### src/rtl/alu_arbiter_if.sv
// Bus bundle between two requesters, the shared ALU and the response sink.
// The arbiter takes the slave view; whoever drives requests and models the ALU takes master.
interface alu_arbiter_if;
    logic        i_req0_valid;
    logic        o_req0_ready;
    logic [11:0] i_req0_a;
    logic [11:0] i_req0_b;
    logic [2:0]  i_req0_inst;
    logic        i_req0_last;

    logic        i_req1_valid;
    logic        o_req1_ready;
    logic [11:0] i_req1_a;
    logic [11:0] i_req1_b;
    logic [2:0]  i_req1_inst;
    logic        i_req1_last;

    logic        o_alu_valid;
    logic [11:0] o_alu_a;
    logic [11:0] o_alu_b;
    logic [2:0]  o_alu_inst;
    logic        i_alu_valid;
    logic [11:0] i_alu_data;
    logic        i_alu_overflow;

    logic        o_rsp_valid;
    logic        o_rsp_id;
    logic [11:0] o_rsp_data;
    logic        o_rsp_overflow;
    logic        o_lock_break;

    modport slave (
        input  i_req0_valid, i_req0_a, i_req0_b, i_req0_inst, i_req0_last,
        input  i_req1_valid, i_req1_a, i_req1_b, i_req1_inst, i_req1_last,
        output o_req0_ready, o_req1_ready,
        output o_alu_valid, o_alu_a, o_alu_b, o_alu_inst,
        input  i_alu_valid, i_alu_data, i_alu_overflow,
        output o_rsp_valid, o_rsp_id, o_rsp_data, o_rsp_overflow, o_lock_break
    );

    modport master (
        output i_req0_valid, i_req0_a, i_req0_b, i_req0_inst, i_req0_last,
        output i_req1_valid, i_req1_a, i_req1_b, i_req1_inst, i_req1_last,
        input  o_req0_ready, o_req1_ready,
        input  o_alu_valid, o_alu_a, o_alu_b, o_alu_inst,
        output i_alu_valid, i_alu_data, i_alu_overflow,
        input  o_rsp_valid, o_rsp_id, o_rsp_data, o_rsp_overflow, o_lock_break
    );
endinterface

### src/rtl/alu_arbiter.sv
// Two-requester round-robin arbiter for a shared MAC-capable ALU, with MAC-chain locking.
// Define ALU_ARB_TIMEOUT_EN to force a lock release after LOCK_TMO idle owner cycles.
module alu_arbiter #(
    parameter int LOCK_TMO = 8
) (
    input  logic         i_clk,
    input  logic         i_rst_n,
    alu_arbiter_if.slave bus
);

    localparam logic [2:0] OP_ADD = 3'b000;
    localparam logic [2:0] OP_MAC = 3'b011;

    typedef enum logic {
        UNLOCKED = 1'b0,
        LOCKED   = 1'b1
    } lock_state_e;

    if (LOCK_TMO < 1) begin : g_bad_tmo
        $error("LOCK_TMO must be at least 1");
    end

    lock_state_e state_q;
    logic        owner_q;
    logic        ptr_q;
    logic        alu_valid_q;
    logic [11:0] alu_a_q;
    logic [11:0] alu_b_q;
    logic [2:0]  alu_inst_q;
    logic        id0_q;
    logic        id1_q;
    logic        id1_vld_q;
    logic        rsp_valid_q;
    logic        rsp_id_q;
    logic [11:0] rsp_data_q;
    logic        rsp_ovf_q;

    logic [1:0]  vld;
    logic        gnt_id;
    logic        accept;
    logic [11:0] sel_a;
    logic [11:0] sel_b;
    logic [2:0]  sel_inst;
    logic        sel_last;
    logic        sel_mac;
    logic        release_lock;
    logic        tmo_fire;

    assign vld = {bus.i_req1_valid, bus.i_req0_valid};

    // A locked owner is the only candidate; otherwise the pointer only breaks ties.
    always_comb begin
        gnt_id = 1'b0;
        accept = 1'b0;
        if (state_q == LOCKED) begin
            gnt_id = owner_q;
            accept = vld[owner_q];
        end else if (&vld) begin
            gnt_id = ptr_q;
            accept = 1'b1;
        end else begin
            gnt_id = vld[1];
            accept = |vld;
        end
    end

    assign bus.o_req0_ready = accept & ~gnt_id;
    assign bus.o_req1_ready = accept &  gnt_id;

    assign sel_a    = gnt_id ? bus.i_req1_a    : bus.i_req0_a;
    assign sel_b    = gnt_id ? bus.i_req1_b    : bus.i_req0_b;
    assign sel_inst = gnt_id ? bus.i_req1_inst : bus.i_req0_inst;
    assign sel_last = gnt_id ? bus.i_req1_last : bus.i_req0_last;
    assign sel_mac  = (sel_inst == OP_MAC);

    assign release_lock = (state_q == LOCKED) &&
                          ((accept && (!sel_mac || sel_last)) || tmo_fire);

`ifdef ALU_ARB_TIMEOUT_EN
    localparam int CW = $clog2(LOCK_TMO + 1);

    logic [CW-1:0] tmo_cnt_q;
    logic          lock_break_q;

    // Fires on the LOCK_TMO-th consecutive idle owner cycle.
    assign tmo_fire = (state_q == LOCKED) && !vld[owner_q] &&
                      (tmo_cnt_q == CW'(LOCK_TMO - 1));

    always_ff @(posedge i_clk or negedge i_rst_n) begin
        if (!i_rst_n) begin
            tmo_cnt_q    <= '0;
            lock_break_q <= 1'b0;
        end else begin
            lock_break_q <= tmo_fire;
            if (state_q != LOCKED || vld[owner_q] || tmo_fire) begin
                tmo_cnt_q <= '0;
            end else begin
                tmo_cnt_q <= tmo_cnt_q + CW'(1);
            end
        end
    end

    assign bus.o_lock_break = lock_break_q;
`else
    assign tmo_fire         = 1'b0;
    assign bus.o_lock_break = 1'b0;
`endif

    always_ff @(posedge i_clk or negedge i_rst_n) begin
        if (!i_rst_n) begin
            state_q     <= UNLOCKED;
            owner_q     <= 1'b0;
            ptr_q       <= 1'b0;
            alu_valid_q <= 1'b0;
            alu_a_q     <= '0;
            alu_b_q     <= '0;
            alu_inst_q  <= OP_ADD;
            id0_q       <= 1'b0;
            id1_q       <= 1'b0;
            id1_vld_q   <= 1'b0;
            rsp_valid_q <= 1'b0;
            rsp_id_q    <= 1'b0;
            rsp_data_q  <= '0;
            rsp_ovf_q   <= 1'b0;
        end else begin
            if (state_q == UNLOCKED) begin
                if (accept) begin
                    ptr_q <= ~gnt_id;
                    if (sel_mac && !sel_last) begin
                        state_q <= LOCKED;
                        owner_q <= gnt_id;
                    end
                end
            end else if (release_lock) begin
                state_q <= UNLOCKED;
                ptr_q   <= ~owner_q;
            end

            // Idle slots issue MAC 0*0 to hold the accumulator while locked, ADD 0+0 to clear it otherwise.
            alu_valid_q <= accept;
            if (accept) begin
                alu_a_q    <= sel_a;
                alu_b_q    <= sel_b;
                alu_inst_q <= sel_inst;
            end else begin
                alu_a_q    <= '0;
                alu_b_q    <= '0;
                alu_inst_q <= (state_q == LOCKED && !tmo_fire) ? OP_MAC : OP_ADD;
            end

            id0_q       <= gnt_id;
            id1_q       <= id0_q;
            id1_vld_q   <= alu_valid_q;
            rsp_valid_q <= bus.i_alu_valid & id1_vld_q;
            rsp_id_q    <= id1_q;
            rsp_data_q  <= bus.i_alu_data;
            rsp_ovf_q   <= bus.i_alu_overflow;
        end
    end

    assign bus.o_alu_valid    = alu_valid_q;
    assign bus.o_alu_a        = alu_a_q;
    assign bus.o_alu_b        = alu_b_q;
    assign bus.o_alu_inst     = alu_inst_q;
    assign bus.o_rsp_valid    = rsp_valid_q;
    assign bus.o_rsp_id       = rsp_id_q;
    assign bus.o_rsp_data     = rsp_data_q;
    assign bus.o_rsp_overflow = rsp_ovf_q;

endmodule
### src/flat_wrapper.sv
// flat-port wrapper written by rule: the top's interface ports become plain ports
module alu_arbiter_flat 
#(
    parameter int LOCK_TMO = 8
)
  (i_clk, i_rst_n, bus_i_req0_valid, bus_i_req0_a, bus_i_req0_b, bus_i_req0_inst, bus_i_req0_last, bus_i_req1_valid, bus_i_req1_a, bus_i_req1_b, bus_i_req1_inst, bus_i_req1_last, bus_o_req0_ready, bus_o_req1_ready, bus_o_alu_valid, bus_o_alu_a, bus_o_alu_b, bus_o_alu_inst, bus_i_alu_valid, bus_i_alu_data, bus_i_alu_overflow, bus_o_rsp_valid, bus_o_rsp_id, bus_o_rsp_data, bus_o_rsp_overflow, bus_o_lock_break);
  alu_arbiter_if bus_i ();
  input  logic i_clk;
  input  logic i_rst_n;
  input wire logic [$bits(bus_i.i_req0_valid)-1:0] bus_i_req0_valid;
  input wire logic [$bits(bus_i.i_req0_a)-1:0] bus_i_req0_a;
  input wire logic [$bits(bus_i.i_req0_b)-1:0] bus_i_req0_b;
  input wire logic [$bits(bus_i.i_req0_inst)-1:0] bus_i_req0_inst;
  input wire logic [$bits(bus_i.i_req0_last)-1:0] bus_i_req0_last;
  input wire logic [$bits(bus_i.i_req1_valid)-1:0] bus_i_req1_valid;
  input wire logic [$bits(bus_i.i_req1_a)-1:0] bus_i_req1_a;
  input wire logic [$bits(bus_i.i_req1_b)-1:0] bus_i_req1_b;
  input wire logic [$bits(bus_i.i_req1_inst)-1:0] bus_i_req1_inst;
  input wire logic [$bits(bus_i.i_req1_last)-1:0] bus_i_req1_last;
  output wire logic [$bits(bus_i.o_req0_ready)-1:0] bus_o_req0_ready;
  output wire logic [$bits(bus_i.o_req1_ready)-1:0] bus_o_req1_ready;
  output wire logic [$bits(bus_i.o_alu_valid)-1:0] bus_o_alu_valid;
  output wire logic [$bits(bus_i.o_alu_a)-1:0] bus_o_alu_a;
  output wire logic [$bits(bus_i.o_alu_b)-1:0] bus_o_alu_b;
  output wire logic [$bits(bus_i.o_alu_inst)-1:0] bus_o_alu_inst;
  input wire logic [$bits(bus_i.i_alu_valid)-1:0] bus_i_alu_valid;
  input wire logic [$bits(bus_i.i_alu_data)-1:0] bus_i_alu_data;
  input wire logic [$bits(bus_i.i_alu_overflow)-1:0] bus_i_alu_overflow;
  output wire logic [$bits(bus_i.o_rsp_valid)-1:0] bus_o_rsp_valid;
  output wire logic [$bits(bus_i.o_rsp_id)-1:0] bus_o_rsp_id;
  output wire logic [$bits(bus_i.o_rsp_data)-1:0] bus_o_rsp_data;
  output wire logic [$bits(bus_i.o_rsp_overflow)-1:0] bus_o_rsp_overflow;
  output wire logic [$bits(bus_i.o_lock_break)-1:0] bus_o_lock_break;
  assign bus_i.i_req0_valid = bus_i_req0_valid;
  assign bus_i.i_req0_a = bus_i_req0_a;
  assign bus_i.i_req0_b = bus_i_req0_b;
  assign bus_i.i_req0_inst = bus_i_req0_inst;
  assign bus_i.i_req0_last = bus_i_req0_last;
  assign bus_i.i_req1_valid = bus_i_req1_valid;
  assign bus_i.i_req1_a = bus_i_req1_a;
  assign bus_i.i_req1_b = bus_i_req1_b;
  assign bus_i.i_req1_inst = bus_i_req1_inst;
  assign bus_i.i_req1_last = bus_i_req1_last;
  assign bus_o_req0_ready = bus_i.o_req0_ready;
  assign bus_o_req1_ready = bus_i.o_req1_ready;
  assign bus_o_alu_valid = bus_i.o_alu_valid;
  assign bus_o_alu_a = bus_i.o_alu_a;
  assign bus_o_alu_b = bus_i.o_alu_b;
  assign bus_o_alu_inst = bus_i.o_alu_inst;
  assign bus_i.i_alu_valid = bus_i_alu_valid;
  assign bus_i.i_alu_data = bus_i_alu_data;
  assign bus_i.i_alu_overflow = bus_i_alu_overflow;
  assign bus_o_rsp_valid = bus_i.o_rsp_valid;
  assign bus_o_rsp_id = bus_i.o_rsp_id;
  assign bus_o_rsp_data = bus_i.o_rsp_data;
  assign bus_o_rsp_overflow = bus_i.o_rsp_overflow;
  assign bus_o_lock_break = bus_i.o_lock_break;
  alu_arbiter #(.LOCK_TMO(LOCK_TMO)) u_core (.i_clk(i_clk), .i_rst_n(i_rst_n), .bus(bus_i));
endmodule
### config.mk
export PLATFORM = ihp-sg13g2
export DESIGN_NAME = alu_arbiter_flat
export DESIGN_NICKNAME = d
export VERILOG_FILES = /design/src/rtl/alu_arbiter_if.sv /design/src/rtl/alu_arbiter.sv /design/src/flat_wrapper.sv
export SDC_FILE = /design/constraint.sdc
export NUM_CORES = 1
export LEC_CHECK = 0
export BUFFER_PORTS_ARGS = -buffer_cell sg13g2_buf_4
export CAP_MARGIN = 5
export CELL_PAD_IN_SITES_DETAIL_PLACEMENT = 0
export CELL_PAD_IN_SITES_GLOBAL_PLACEMENT = 1
export CORE_MARGIN = 30
export CORE_UTILIZATION = 32
export DETAILED_ROUTE_END_ITERATION = 10
export GPL_TIMING_DRIVEN = 0
export PLACE_DENSITY_LB_ADDON = 0.25
export SYNTH_ARGS = -nofsm -noshare
export SYNTH_HDL_FRONTEND = slang
export SYNTH_SLANG_ARGS = --single-unit
export TNS_END_PERCENT = 100
### constraint.sdc
create_clock -name i_clk -period 0.9 [get_ports i_clk]
set_input_delay 0.09 -clock i_clk [delete_from_list [all_inputs] [get_ports i_clk]]
set_output_delay 0.09 -clock i_clk [all_outputs]
set_load 0.02 [all_outputs]
==> results of run 1 <==
-- layout by cell type, fill, tap and decap left out, drive strengths merged --
cell type    Yosys  final
o21ai            3      3
dlygate4sd3      0     20
inv              4     11
a21o             1      1
mux2             6      6
or2              1      1
nand2b           2      2
dfrbpq          49     49
nand3b           1      1
a21oi           28     28
nand2           53     53
and2             2      2
nor2b            2      2
buf             10    190
tielo            1      1
nor3             2      2
nor4             3      3
nor2             4      4
-- worst min-delay path: stages --
cell	delay, ns
buf_4	0.06
nand2_1	0.03
a21oi_1	0.05
-- layer usage --
| layer | wire (µm) | track usage (%) |
|---|---|---|
| Metal5 | 0 | 0 |
| Metal4 | 28 | 0 |
| Metal3 | 5680 | 9.51 |
| Metal2 | 6170 | 13.5 |
-- repair_timing --
item	4_1_cts	5_1_grt
endpoints found under the setup margin	33	33
pin swaps	10	7
hold buffers	15	5
setup buffers	28	13
hold endpoints to repair	15	5
resized for setup	54	19
-- kinds of logic after synthesis --
| group | count (synthesis) | synth area share, % |
|---|---|---|
| and+or+nand+nor | 70 | 15.3 |
| buffers and inverters | 14 | 7.14 |
| muxes | 6 | 3.00 |
| AOI/OAI and AO/OA | 32 | 8.24 |
| DFF | 49 | 66.1 |
| other | 1 | 0.200 |
-- power breakdown --
group | internal [mW] | switching (mW)
Clock | 0.392 | 0.506
Combinational | 0.843 | 0.543
Sequential | 3.18 | 0.0461
Total | 4.41 | 1.09
-- area by class of cell --
class,instances,area [µm²]
Inverter,4,47.2
Fill cell,591,4470
Buffer,9,269
Multi-Input combinational cell,108,1010
Sequential cell,49,2410
Timing Repair Buffer,192,2850
Tie cell,1,7.26
Clock buffer,9,131
Clock inverter,7,38.1
-- through the flow --
step | power, mW | std cells | setup slack (ns) | area, µm² | utilization, %
after global placement | 4.24 | 290 | -0.102 | 5350 | 47.6
final | 5.51 | 379 | -0.420 | 6760 | 60.2
after detailed placement | 4.29 | 307 | -0.609 | 5470 | 48.7
after CTS | 5.48 | 366 | -0.382 | 6530 | 58.1
after floorplan | 3.69 | 172 | -0.00753 | 3630 | -
after global routing | 5.71 | 379 | -0.485 | 6760 | 60.2
-- worst max-delay path by stage --
stage                              start                to  slack [ns]  cells past startpoint
final                       u_core.ptr_q  bus_o_req0_ready       -0.42                     11
after global routing        u_core.ptr_q  bus_o_req0_ready       -0.49                     11
after CTS                 u_core.state_q  bus_o_req1_ready       -0.38                      9
after floorplan           u_core.state_q  bus_o_req0_ready      -0.008                      6
after global placement    u_core.owner_q  bus_o_req1_ready       -0.10                      7
after detailed placement  u_core.state_q  bus_o_req1_ready       -0.61                      9
-- sequential cells by signal, summed over array words and instances, names as in the netlist --
signal and flops:
u_core.bus.o_rsp_overflow 1, u_core.bus.o_rsp_data 12, u_core.owner_q 1, u_core.bus.o_rsp_id 1, u_core.id0_q 1, u_core.state_q 1
u_core.bus.o_alu_a 12, u_core.bus.o_alu_valid 1, u_core.id1_vld_q 1, u_core.bus.o_alu_inst 3, u_core.id1_q 1, u_core.bus.o_alu_b 12
u_core.ptr_q 1, u_core.bus.o_rsp_valid 1
==> out/qor.csv, run 1 <==
stage,metric,value,unit
floorplanning,tapcell count,0,
drt,Vias/cell,4.93,
sta,Worst Tran Pin Value,0.243,ns
setup_path,Critical-path top delay cell,dfrbpq_2,
run,max cap viols,0,
place,dpl hpwl,9.01,mm
setup_path,Crit path largest cell delay,0.19,ns
setup_path,R2R Path Start,u_core.state_q,
global_routing,GRT Total Usage,5.65,%
min_path,hold_sp,bus_i_req0_b[0],
layout,Final #Nets,448,
clock_network,cts bufs inserted,9,
min_path,hold endpoint,u_core.bus.o_alu_b[0],
sta,RSZ-0062 raised after global routing,true,
status,violated checks,setup timing,
power,VDD IR max,9120,µV
setup_path,Crit Path Class,reg -> out,
synthesis,Yosys reg bits,49,
clock_network,clock-pin slew on the worst setup and hold paths,0.06,ns
global_routing,global-route wire length before repair,16.7,mm
clock_network,CTS Root Cell,buf_4,
clock_network,CTS tree,built,
synthesis,mapped cell area,3630,µm²
sta,Setup TNS,-8.67,ns
setup_path,Critical path buffers and inverters,8,
sta,Slew HR,90.3,%
power,leakage power,351,nW
clock_network,H-tree depth,3,
layout,number of diodes,0,
min_path,Hold Path Class,in -> reg,
floorplanning,Core Box Area,11200,µm²
place,IO Port Bufs,118,
setup_path,CP Cell Sequence,nand2b_1 > buf_1 > a21oi_2 > buf_8 > inv_8 > buf_16 > buf_16 > buf_16 > buf_16 > nor2_2 > buf_8,
min_path,hold path depth,3,
drt,DR iter-0 viols,69,
floorplanning,Row Count,28,
sta,Fin. Hold Viols,0,
layout,Layout area overhead,86.0,%
global_routing,grt ovf,0,
place,RePlAce Congestion,0.579,
clock_network,worst-skew pair later-pin latency,0.24,ns
floorplanning,Die Span Y,167,µm
setup_path,"Req. time, crit path",0.81,ns
clock_network,CTS Sinks,49,
sta,Final period util,147,%
sta,Setup Skew,0.0104,ns
synthesis,Synth Instances,172,
layout,share of layout cells above drive strength 1,46.7,%
drt,Final ANT Viol Nets,0,
synthesis,Synth Flop Type,dfrbpq_1,
floorplanning,Die ar.,27700,µm²
drt,DRT Pass-1 Iters,4,
setup_path,Worst setup EP type,output port,
synthesis,syn avg cell area,21.1,µm²
setup_path,worst-path fanout max,4,
synthesis,syn nets,246,
synthesis,Ys Warns,1,
drt,Post-route DRC,0,
setup_path,Worst Setup Start Kind,flop,
floorplanning,IO Pins,120,
status,status,finished with violations,
synthesis,top-area cell type share of the netlist area,66.1,%
sta,Final WS setup,-0.420,ns
setup_path,CP arrival,1.23,ns
setup_path,"most used cell, CP",buf_16,
global_routing,largest net degree at the start of global routing,9,
synthesis,"Seq/Total Area, Yosys",66.1,%
sta,Fin Hold WS,0.00614,ns
power,Pwr Density,815,nW/µm²
synthesis,synth unique cells,25,
sta,max-slew violation count,0,
setup_path,Reg2Reg Depth,12,
drt,Vias,1867,
drt,drt wl/cell,31.3,µm
sta,FMAX,758,MHz
sta,max-fanout violation count,0,
synthesis,largest cells by area after synthesis,"dfrbpq_1 (66%), nand2_1 (11%), a21oi_1 (6.7%)",
global_routing,initial antenna violation count,0,
setup_path,"Largest delay share family, worst path",buffers and inverters,
clock_network,CTS max path bufs,2,
synthesis,synth cell count leaders,"nand2_1 (53), dfrbpq_1 (49), a21oi_1 (27)",
floorplanning,Die Wd,167,µm
global_routing,number of global-route vias before repair,2084,
setup_path,flop2flop setup slack,-0.34,ns
floorplanning,initial core utilization,32.4,%
sta,min Tclk post-route,1.32,ns
drt,DRT Wirelength,11.9,mm
sta,final setup fails,34,
synthesis,biggest area consumer among synthesized cells,dfrbpq_1,
synthesis,most common cell in the netlist,nand2_1,
setup_path,RR Endpoint,u_core.bus.o_alu_a[10],
(Power assumes the default switching activity.)
==> run 2, diff against run 1 <==
--- a/config.mk
+++ b/config.mk
@@ -10,10 +10,12 @@
 export CELL_PAD_IN_SITES_DETAIL_PLACEMENT = 0
 export CELL_PAD_IN_SITES_GLOBAL_PLACEMENT = 1
 export CORE_MARGIN = 30
-export CORE_UTILIZATION = 32
+export CORE_UTILIZATION = 33
+export CTS_BUF_LIST = sg13g2_buf_8
 export DETAILED_ROUTE_END_ITERATION = 10
 export GPL_TIMING_DRIVEN = 0
 export PLACE_DENSITY_LB_ADDON = 0.25
+export SETUP_SLACK_MARGIN = 0.4
 export SYNTH_ARGS = -nofsm -noshare
 export SYNTH_HDL_FRONTEND = slang
 export SYNTH_SLANG_ARGS = --single-unit
==> run 2 against run 1 <==
Net effect:
- the run still ends with setup timing unresolved
- utilization grew 11 points
- global-route usage rose by 0.37 points
- die area fell by 1.9%
- critical path type is now reg -> reg
- combinational power increased by 29%
- first-iteration DRC count increased by 39%
- sequential power rose by 3%
- via count grew 1.4%
- largest cell class unchanged
- worst hold slack gained 0.065 ns
- clock power up 47%
- sequential cell count did not move
- non-clock buffer count shrank 6
==> out/qor.csv, run 2 (synthesis results as in run 1) <==
stage,metric,value,unit,change
place,IO Port Bufs,118,,unchanged
power,Pwr Density,846,nW/µm²,+3.8%
drt,Post-route DRC,0,,unchanged
clock_network,clock-pin slew on the worst setup and hold paths,0.03,ns,-0.03 ns
global_routing,gr busiest metal,Metal2,,
clock_network,H-tree depth,3,,unchanged
global_routing,GR Layer Usage Metal3,9.31,%,-0.21 points
clock_network,worst-skew pair later-pin latency,0.17,ns,-0.07 ns
sta,FMAX,729,MHz,-3.8%
sta,RSZ-0062 raised after global routing,true,,
floorplanning,Die ar.,27200,µm²,-1.9%
floorplanning,Row Count,27,,-3.6%
floorplanning,Die Wd,165,µm,-0.98%
sta,Worst Tran Pin Value,0.192,ns,-0.0514 ns
drt,DR iter-0 viols,96,,+39%
floorplanning,tapcell count,0,,unchanged
layout,"Core Util, Final",71.1,%,+11 points
global_routing,largest net degree at the start of global routing,9,,unchanged
sta,max-slew violation count,0,,unchanged
setup_path,worst-path fanout max,2,,-2
clock_network,cts bufs inserted,9,,unchanged
sta,Slew HR,92.4,%,+2.1 points
place,dpl hpwl,8.92,mm,-0.91%
drt,DRT Pass-1 Iters,4,,unchanged
drt,Final ANT Viol Nets,0,,unchanged
clock_network,CTS Sinks,49,,unchanged
clock_network,CTS tree,built,,
sta,min Tclk post-route,1.37,ns,+0.0514 ns
layout,Final #Nets,442,,-1.3%
layout,share of layout cells above drive strength 1,59.5,%,+13 points
drt,Vias,1894,,+1.4%
setup_path,"Req. time, crit path",0.94,ns,+0.13 ns
sta,Final period util,152,%,+5.7 points
place,placed insts,307,,unchanged
sta,final setup fails,34,,unchanged
global_routing,global-route wire length before repair,16.9,mm,+1.3%
layout,Layout area overhead,109,%,
global_routing,Metal4 GRT Util,0,%,unchanged
drt,DRT Wirelength,12.6,mm,+6.0%
global_routing,GR Util Metal2,15.4,%,+1.9 points
power,leakage power,304,nW,-13%
sta,Fin. Hold Viols,0,,unchanged
layout,multi-input logic area,1050,µm²,+4.1%
clock_network,CTS max path bufs,2,,unchanged
sta,Setup Skew,0.00354,ns,-0.00683 ns
power,VDD IR max,7230,µV,-21%
global_routing,number of global-route vias before repair,1984,,-4.8%
floorplanning,IO Pins,120,,unchanged
sta,Final WS setup,-0.471,ns,-0.0514 ns
global_routing,initial antenna violation count,0,,unchanged
setup_path,Crit Path Class,reg -> reg,,
clock_network,CTS Root Cell,buf_8,,
setup_path,Worst setup EP type,flop,,
layout,number of diodes,0,,unchanged
layout,# fillers,449,,-24%
floorplanning,initial core utilization,34.0,%,+1.7 points
min_path,Hold Path Class,in -> reg,,
layout,most frequent cells in the layout,"buf_4 (77), buf_8 (66), nand2_1 (41)",,
floorplanning,Die Span Y,165,µm,-0.98%
drt,Vias/cell,5.08,,+3.1%
run,max cap viols,0,,unchanged
status,status,finished with violations,,
floorplanning,Core Box Area,10700,µm²,-4.9%
status,violated checks,setup timing,,
sta,max-fanout violation count,0,,unchanged
setup_path,Worst Setup Start Kind,flop,,
place,pre-CTS setup slack,-0.626,ns,-0.0170 ns
setup_path,CP arrival,1.41,ns,+0.18 ns
layout,non-filler instance count after layout,373,,-1.6%
global_routing,grt ovf,0,,unchanged
layout,"commonest non-fill, non-tap cell in the layout",buf_4,,
global_routing,GRT Total Usage,6.01,%,+0.37 points
layout,register area,2450,µm²,+1.9%
drt,drt wl/cell,33.7,µm,+7.7%
place,RePlAce Congestion,0.574,,-0.81%
run 2: worst paths after layout:
path / depth (start not counted) / to / slack, ns / startpoint
hold reg to reg: 0 / u_core.bus.o_rsp_id / 0.19 / u_core.id1_q
max in group asynchronous: 4 / u_core.bus.o_alu_b[7] / 0.44 / i_rst_n
setup reg to reg: 15 / u_core.owner_q / -0.47 / u_core.ptr_q
setup / recovery: 15 / u_core.owner_q / -0.47 / u_core.ptr_q
min in group asynchronous: 2 / u_core.bus.o_rsp_data[9] / 0.21 / i_rst_n
hold / removal: 2 / u_core.bus.o_rsp_valid / 0.07 / bus_i_alu_valid
run 2: worst max-delay path, stage by stage (launching register included):
cell and delay, ns:
dfrbpq_2 0.19, nand2b_2 0.09, buf_1 0.07, buf_1 0.07, buf_1 0.06, buf_1 0.07
buf_1 0.06, buf_1 0.06, buf_1 0.06, buf_1 0.08, buf_2 0.09, buf_2 0.08
buf_1 0.06, buf_1 0.07, nand2_2 0.04, o21ai_1 0.09
run 2: area by class of cell:
| cell class | instances | area share [%] |
|---|---|---|
| Inverter | 4 | 0.621 |
| Multi-Input combinational cell | 108 | 13.8 |
| Buffer | 10 | 4.04 |
| Clock buffer | 9 | 2.79 |
| Sequential cell | 49 | 32.3 |
| Timing Repair Buffer | 185 | 45.9 |
| Tie cell | 1 | 0.0955 |
| Clock inverter | 7 | 0.502 |
run 2: routing by layer:
metal	routed length, µm	part of all wire, %
Metal5	0	0
Metal2	7090	56
Metal3	5400	43
Metal4	87	0.69
run 2: where the power goes:
part	switching, mW	internal, mW
combinational	0.591	1.20
clock	0.561	0.760
sequential	0.0843	3.22
total	1.24	5.19
run 2: per-stage QoR:
step / setup TNS [ns] / cell area, µm² / total power, mW / hold WS [ns]
after global placement: -0.906 / 5420 / 4.28 / 0.182
after CTS: -6.85 / 7330 / 6.35 / 0.000663
after detailed placement: -17.76 / 5540 / 4.32 / 0.183
after global routing: -9.78 / 7600 / 6.63 / 0.0664
after floorplan: 0 / 3700 / 3.72 / 0.122
final: -7.96 / 7600 / 6.43 / 0.0711
run 2: timing repair:
action	4_1_cts	5_1_grt
pin swaps	21	6
setup endpoints to repair	125	102
hold endpoints to repair	11	2
setup buffers	33	4
hold buffers	11	2
resized for setup	133	40
==> run 3, diff against run 2 <==
--- a/config.mk
+++ b/config.mk
@@ -7,10 +7,11 @@
 export LEC_CHECK = 0
 export BUFFER_PORTS_ARGS = -buffer_cell sg13g2_buf_4
 export CAP_MARGIN = 5
-export CELL_PAD_IN_SITES_DETAIL_PLACEMENT = 0
+export CELL_PAD_IN_SITES_DETAIL_PLACEMENT = 1
 export CELL_PAD_IN_SITES_GLOBAL_PLACEMENT = 1
+export CORE_ASPECT_RATIO = 1.4
 export CORE_MARGIN = 30
-export CORE_UTILIZATION = 33
+export CORE_UTILIZATION = 39
 export CTS_BUF_LIST = sg13g2_buf_8
 export DETAILED_ROUTE_END_ITERATION = 10
 export GPL_TIMING_DRIVEN = 0
==> constraint.sdc (replaced) <==
create_clock -name i_clk -period 1.59 [get_ports i_clk]
set_input_delay 0.159 -clock i_clk [delete_from_list [all_inputs] [get_ports i_clk]]
set_output_delay 0.159 -clock i_clk [all_outputs]
set_load 0.02 [all_outputs]
==> run 3 against run 2 <==
Net effect:
- largest cell class unchanged
- largest power group unchanged
- via count shrank 4.1%
- maximum frequency shrank 11%
- sequential power is 45% lower
- the flow now finishes without violations
- clock power fell by 44%
- final cell count fell by 3.8%
==> out/qor.csv, run 3 (synthesis results as in run 1) <==
stage,metric,value,unit,change
status,status,"finished, final reports clean",,
setup_path,WP depth,19,,+4
setup_path,Worst setup EP type,flop,,
sta,Setup Skew,0.00296,ns,-0.000576 ns
setup_path,Crit path largest cell delay,0.19,ns,about the same
power,VDD IR max,7690,µV,+6.4%
layout,number of diodes,0,,unchanged
layout,"Core Util, Final",68.2,%,-2.9 points
floorplanning,IO Pins,120,,unchanged
setup_path,Worst Setup Start Kind,flop,,
clock_network,CTS Hold Buffers Added,0,,-11
clock_network,CTS Sinks,49,,unchanged
drt,DRT Metal2 WL,7.22,mm,+1.8%
drt,Post-route DRC,0,,unchanged
run,max cap viols,0,,unchanged
floorplanning,Die Wd,142,µm,-14%
layout,register area,2410,µm²,-1.9%
clock_network,CTS max path bufs,2,,unchanged
sta,Worst Tran Pin Value,0.244,ns,+0.0525 ns
layout,multi-input logic area,1060,µm²,+1.2%
power,leakage power,212,nW,-30%
setup_path,CP Cell Sequence,nand2b_2 > buf_1 > buf_1 > buf_1 > buf_1 > buf_1 > buf_1 > buf_1 > buf_1 > buf_1 > buf_1 > buf_1 > buf_1 > buf_1 > buf_1 > buf_1 > buf_2 > nand2_2 > o21ai_1,,
sta,FMAX,653,MHz,-11%
drt,Final ANT Viol Nets,0,,unchanged
clock_network,CTS tree,built,,
sta,final setup fails,0,,-100%
drt,DR iter-0 viols,74,,-23%
clock_network,cts bufs inserted,9,,unchanged
place,placed insts,307,,unchanged
sta,Final period util,96.4,%,-56 points
clock_network,H-tree depth,3,,unchanged
clock_network,CTS Root Cell,buf_8,,
floorplanning,Die Span Y,174,µm,+5.6%
sta,min Tclk post-route,1.53,ns,+0.161 ns
layout,Layout area overhead,72.8,%,
layout,Final #Nets,428,,-3.2%
sta,Fin. Hold Viols,0,,unchanged
layout,most frequent cells in the layout,"buf_4 (117), dfrbpq_1 (46), buf_1 (43)",,
drt,Vias/cell,5.06,,-0.32%
layout,# fillers,553,,+23%
sta,max-slew violation count,0,,unchanged
sta,Slew HR,90.3,%,-2.1 points
drt,Vias,1817,,-4.1%
layout,post-route cell area,6280,µm²,-17%
min_path,hold path depth,1,,-1
setup_path,Crit Path Class,reg -> reg,,
global_routing,largest net degree at the start of global routing,9,,unchanged
drt,DRT Wirelength,12.1,mm,-3.8%
drt,drt wl/cell,33.7,µm,about the same
setup_path,CP arrival,1.57,ns,+0.16 ns
setup_path,"Largest delay share family, worst path",buffers and inverters,,
layout,"commonest non-fill, non-tap cell in the layout",buf_4,,
layout,share of layout cells above drive strength 1,49.6,%,-9.9 points
layout,non-filler instance count after layout,359,,-3.8%
floorplanning,initial core utilization,39.5,%,+5.5 points
drt,DRT Pass-1 Iters,4,,unchanged
setup_path,"Req. time, crit path",1.63,ns,+0.69 ns
clock_network,clock-pin slew on the worst setup and hold paths,0.03,ns,about the same
place,dpl hpwl,9.44,mm,+5.8%
place,"Cell Area, Placed",5470,µm²,-1.3%
setup_path,Critical path buffers and inverters,16,,+4
setup_path,Critical-path top delay cell,dfrbpq_2,,
clock_network,worst-skew pair later-pin latency,0.17,ns,about the same
setup_path,worst-path fanout max,2,,unchanged
global_routing,global-route wire length before repair,16.0,mm,-5.2%
setup_path,"most used cell, CP",buf_1,,
setup_path,Reg2Reg Depth,19,,+4
global_routing,number of global-route vias before repair,1889,,-4.8%
place,IO Port Bufs,118,,unchanged
floorplanning,Die ar.,24700,µm²,-9.3%
global_routing,GRT Total Usage,6.25,%,+0.23 points
drt,Metal3 WL,4.80,mm,-11%
floorplanning,Core Box Area,9200,µm²,-14%
min_path,Hold Path Class,in -> reg,,
global_routing,grt ovf,0,,unchanged
global_routing,initial antenna violation count,0,,unchanged
power,Pwr Density,521,nW/µm²,-38%
floorplanning,Row Count,30,,+11%
sta,RSZ-0062 raised after global routing,true,,
place,RePlAce Congestion,0.572,,-0.40%
sta,max-fanout violation count,0,,unchanged
power,overall power,3.27,mW,-49%
floorplanning,tapcell count,0,,unchanged
drt,Metal4 WL post-DR,87,µm,unchanged
run 3: worst paths after layout:
check,start,endpoint,slack (ns)
setup reg to reg,u_core.ptr_q,u_core.owner_q,0.06
hold reg to reg,u_core.id1_q,u_core.bus.o_rsp_id,0.20
hold / removal,bus_i_alu_data[0],u_core.bus.o_rsp_data[0],0.08
setup / recovery,u_core.ptr_q,u_core.owner_q,0.06
min in group asynchronous,i_rst_n,u_core.bus.o_alu_inst[2],0.48
max in group asynchronous,i_rst_n,u_core.bus.o_alu_a[0],0.80
run 3: where the power goes:
part | internal [mW] | switching [mW]
Combinational | 0.395 | 0.304
Sequential | 1.80 | 0.0272
Clock | 0.430 | 0.312
run 3: timing repair:
item | CTS | global route
cloned | 0 | 0
setup buffers | 20 | 16
endpoints found under the setup margin | 31 | 17
resized for setup | 23 | 31
pin swaps | 3 | 8
run 3: routing by layer:
| metal | part of all wire (%) | GRT usage [%] |
|---|---|---|
| Metal3 | 40 | 8.89 |
| Metal2 | 60 | 16.9 |
| Metal4 | 0.72 | 0 |
| Metal5 | 0 | 0 |
run 3: area by class of cell:
type                            count  share of cell area [%]
Clock buffer                        9                    3.38
Multi-Input combinational cell    108                    16.9
Buffer                             10                    3.73
Timing Repair Buffer              171                    36.2
Tie cell                            1                   0.116
Sequential cell                    49                    38.3
Clock inverter                      7                   0.607
Inverter                            4                   0.751
run 3: metrics by stage:
| stage | TNS [ns] | setup WS (ns) | hold WS, ns |
|---|---|---|---|
| 2_1_floorplan | 0 | 0.588 | 0.184 |
| 3_3_place_gp | 0 | 0.472 | 0.185 |
| 3_5_place_dp | -1.23 | -0.117 | 0.188 |
| 4_1_cts | 0 | 0.158 | 0.0669 |
| 5_1_grt | -0.0701 | -0.0701 | 0.0613 |
| 6_report | 0 | 0.0579 | 0.0761 |
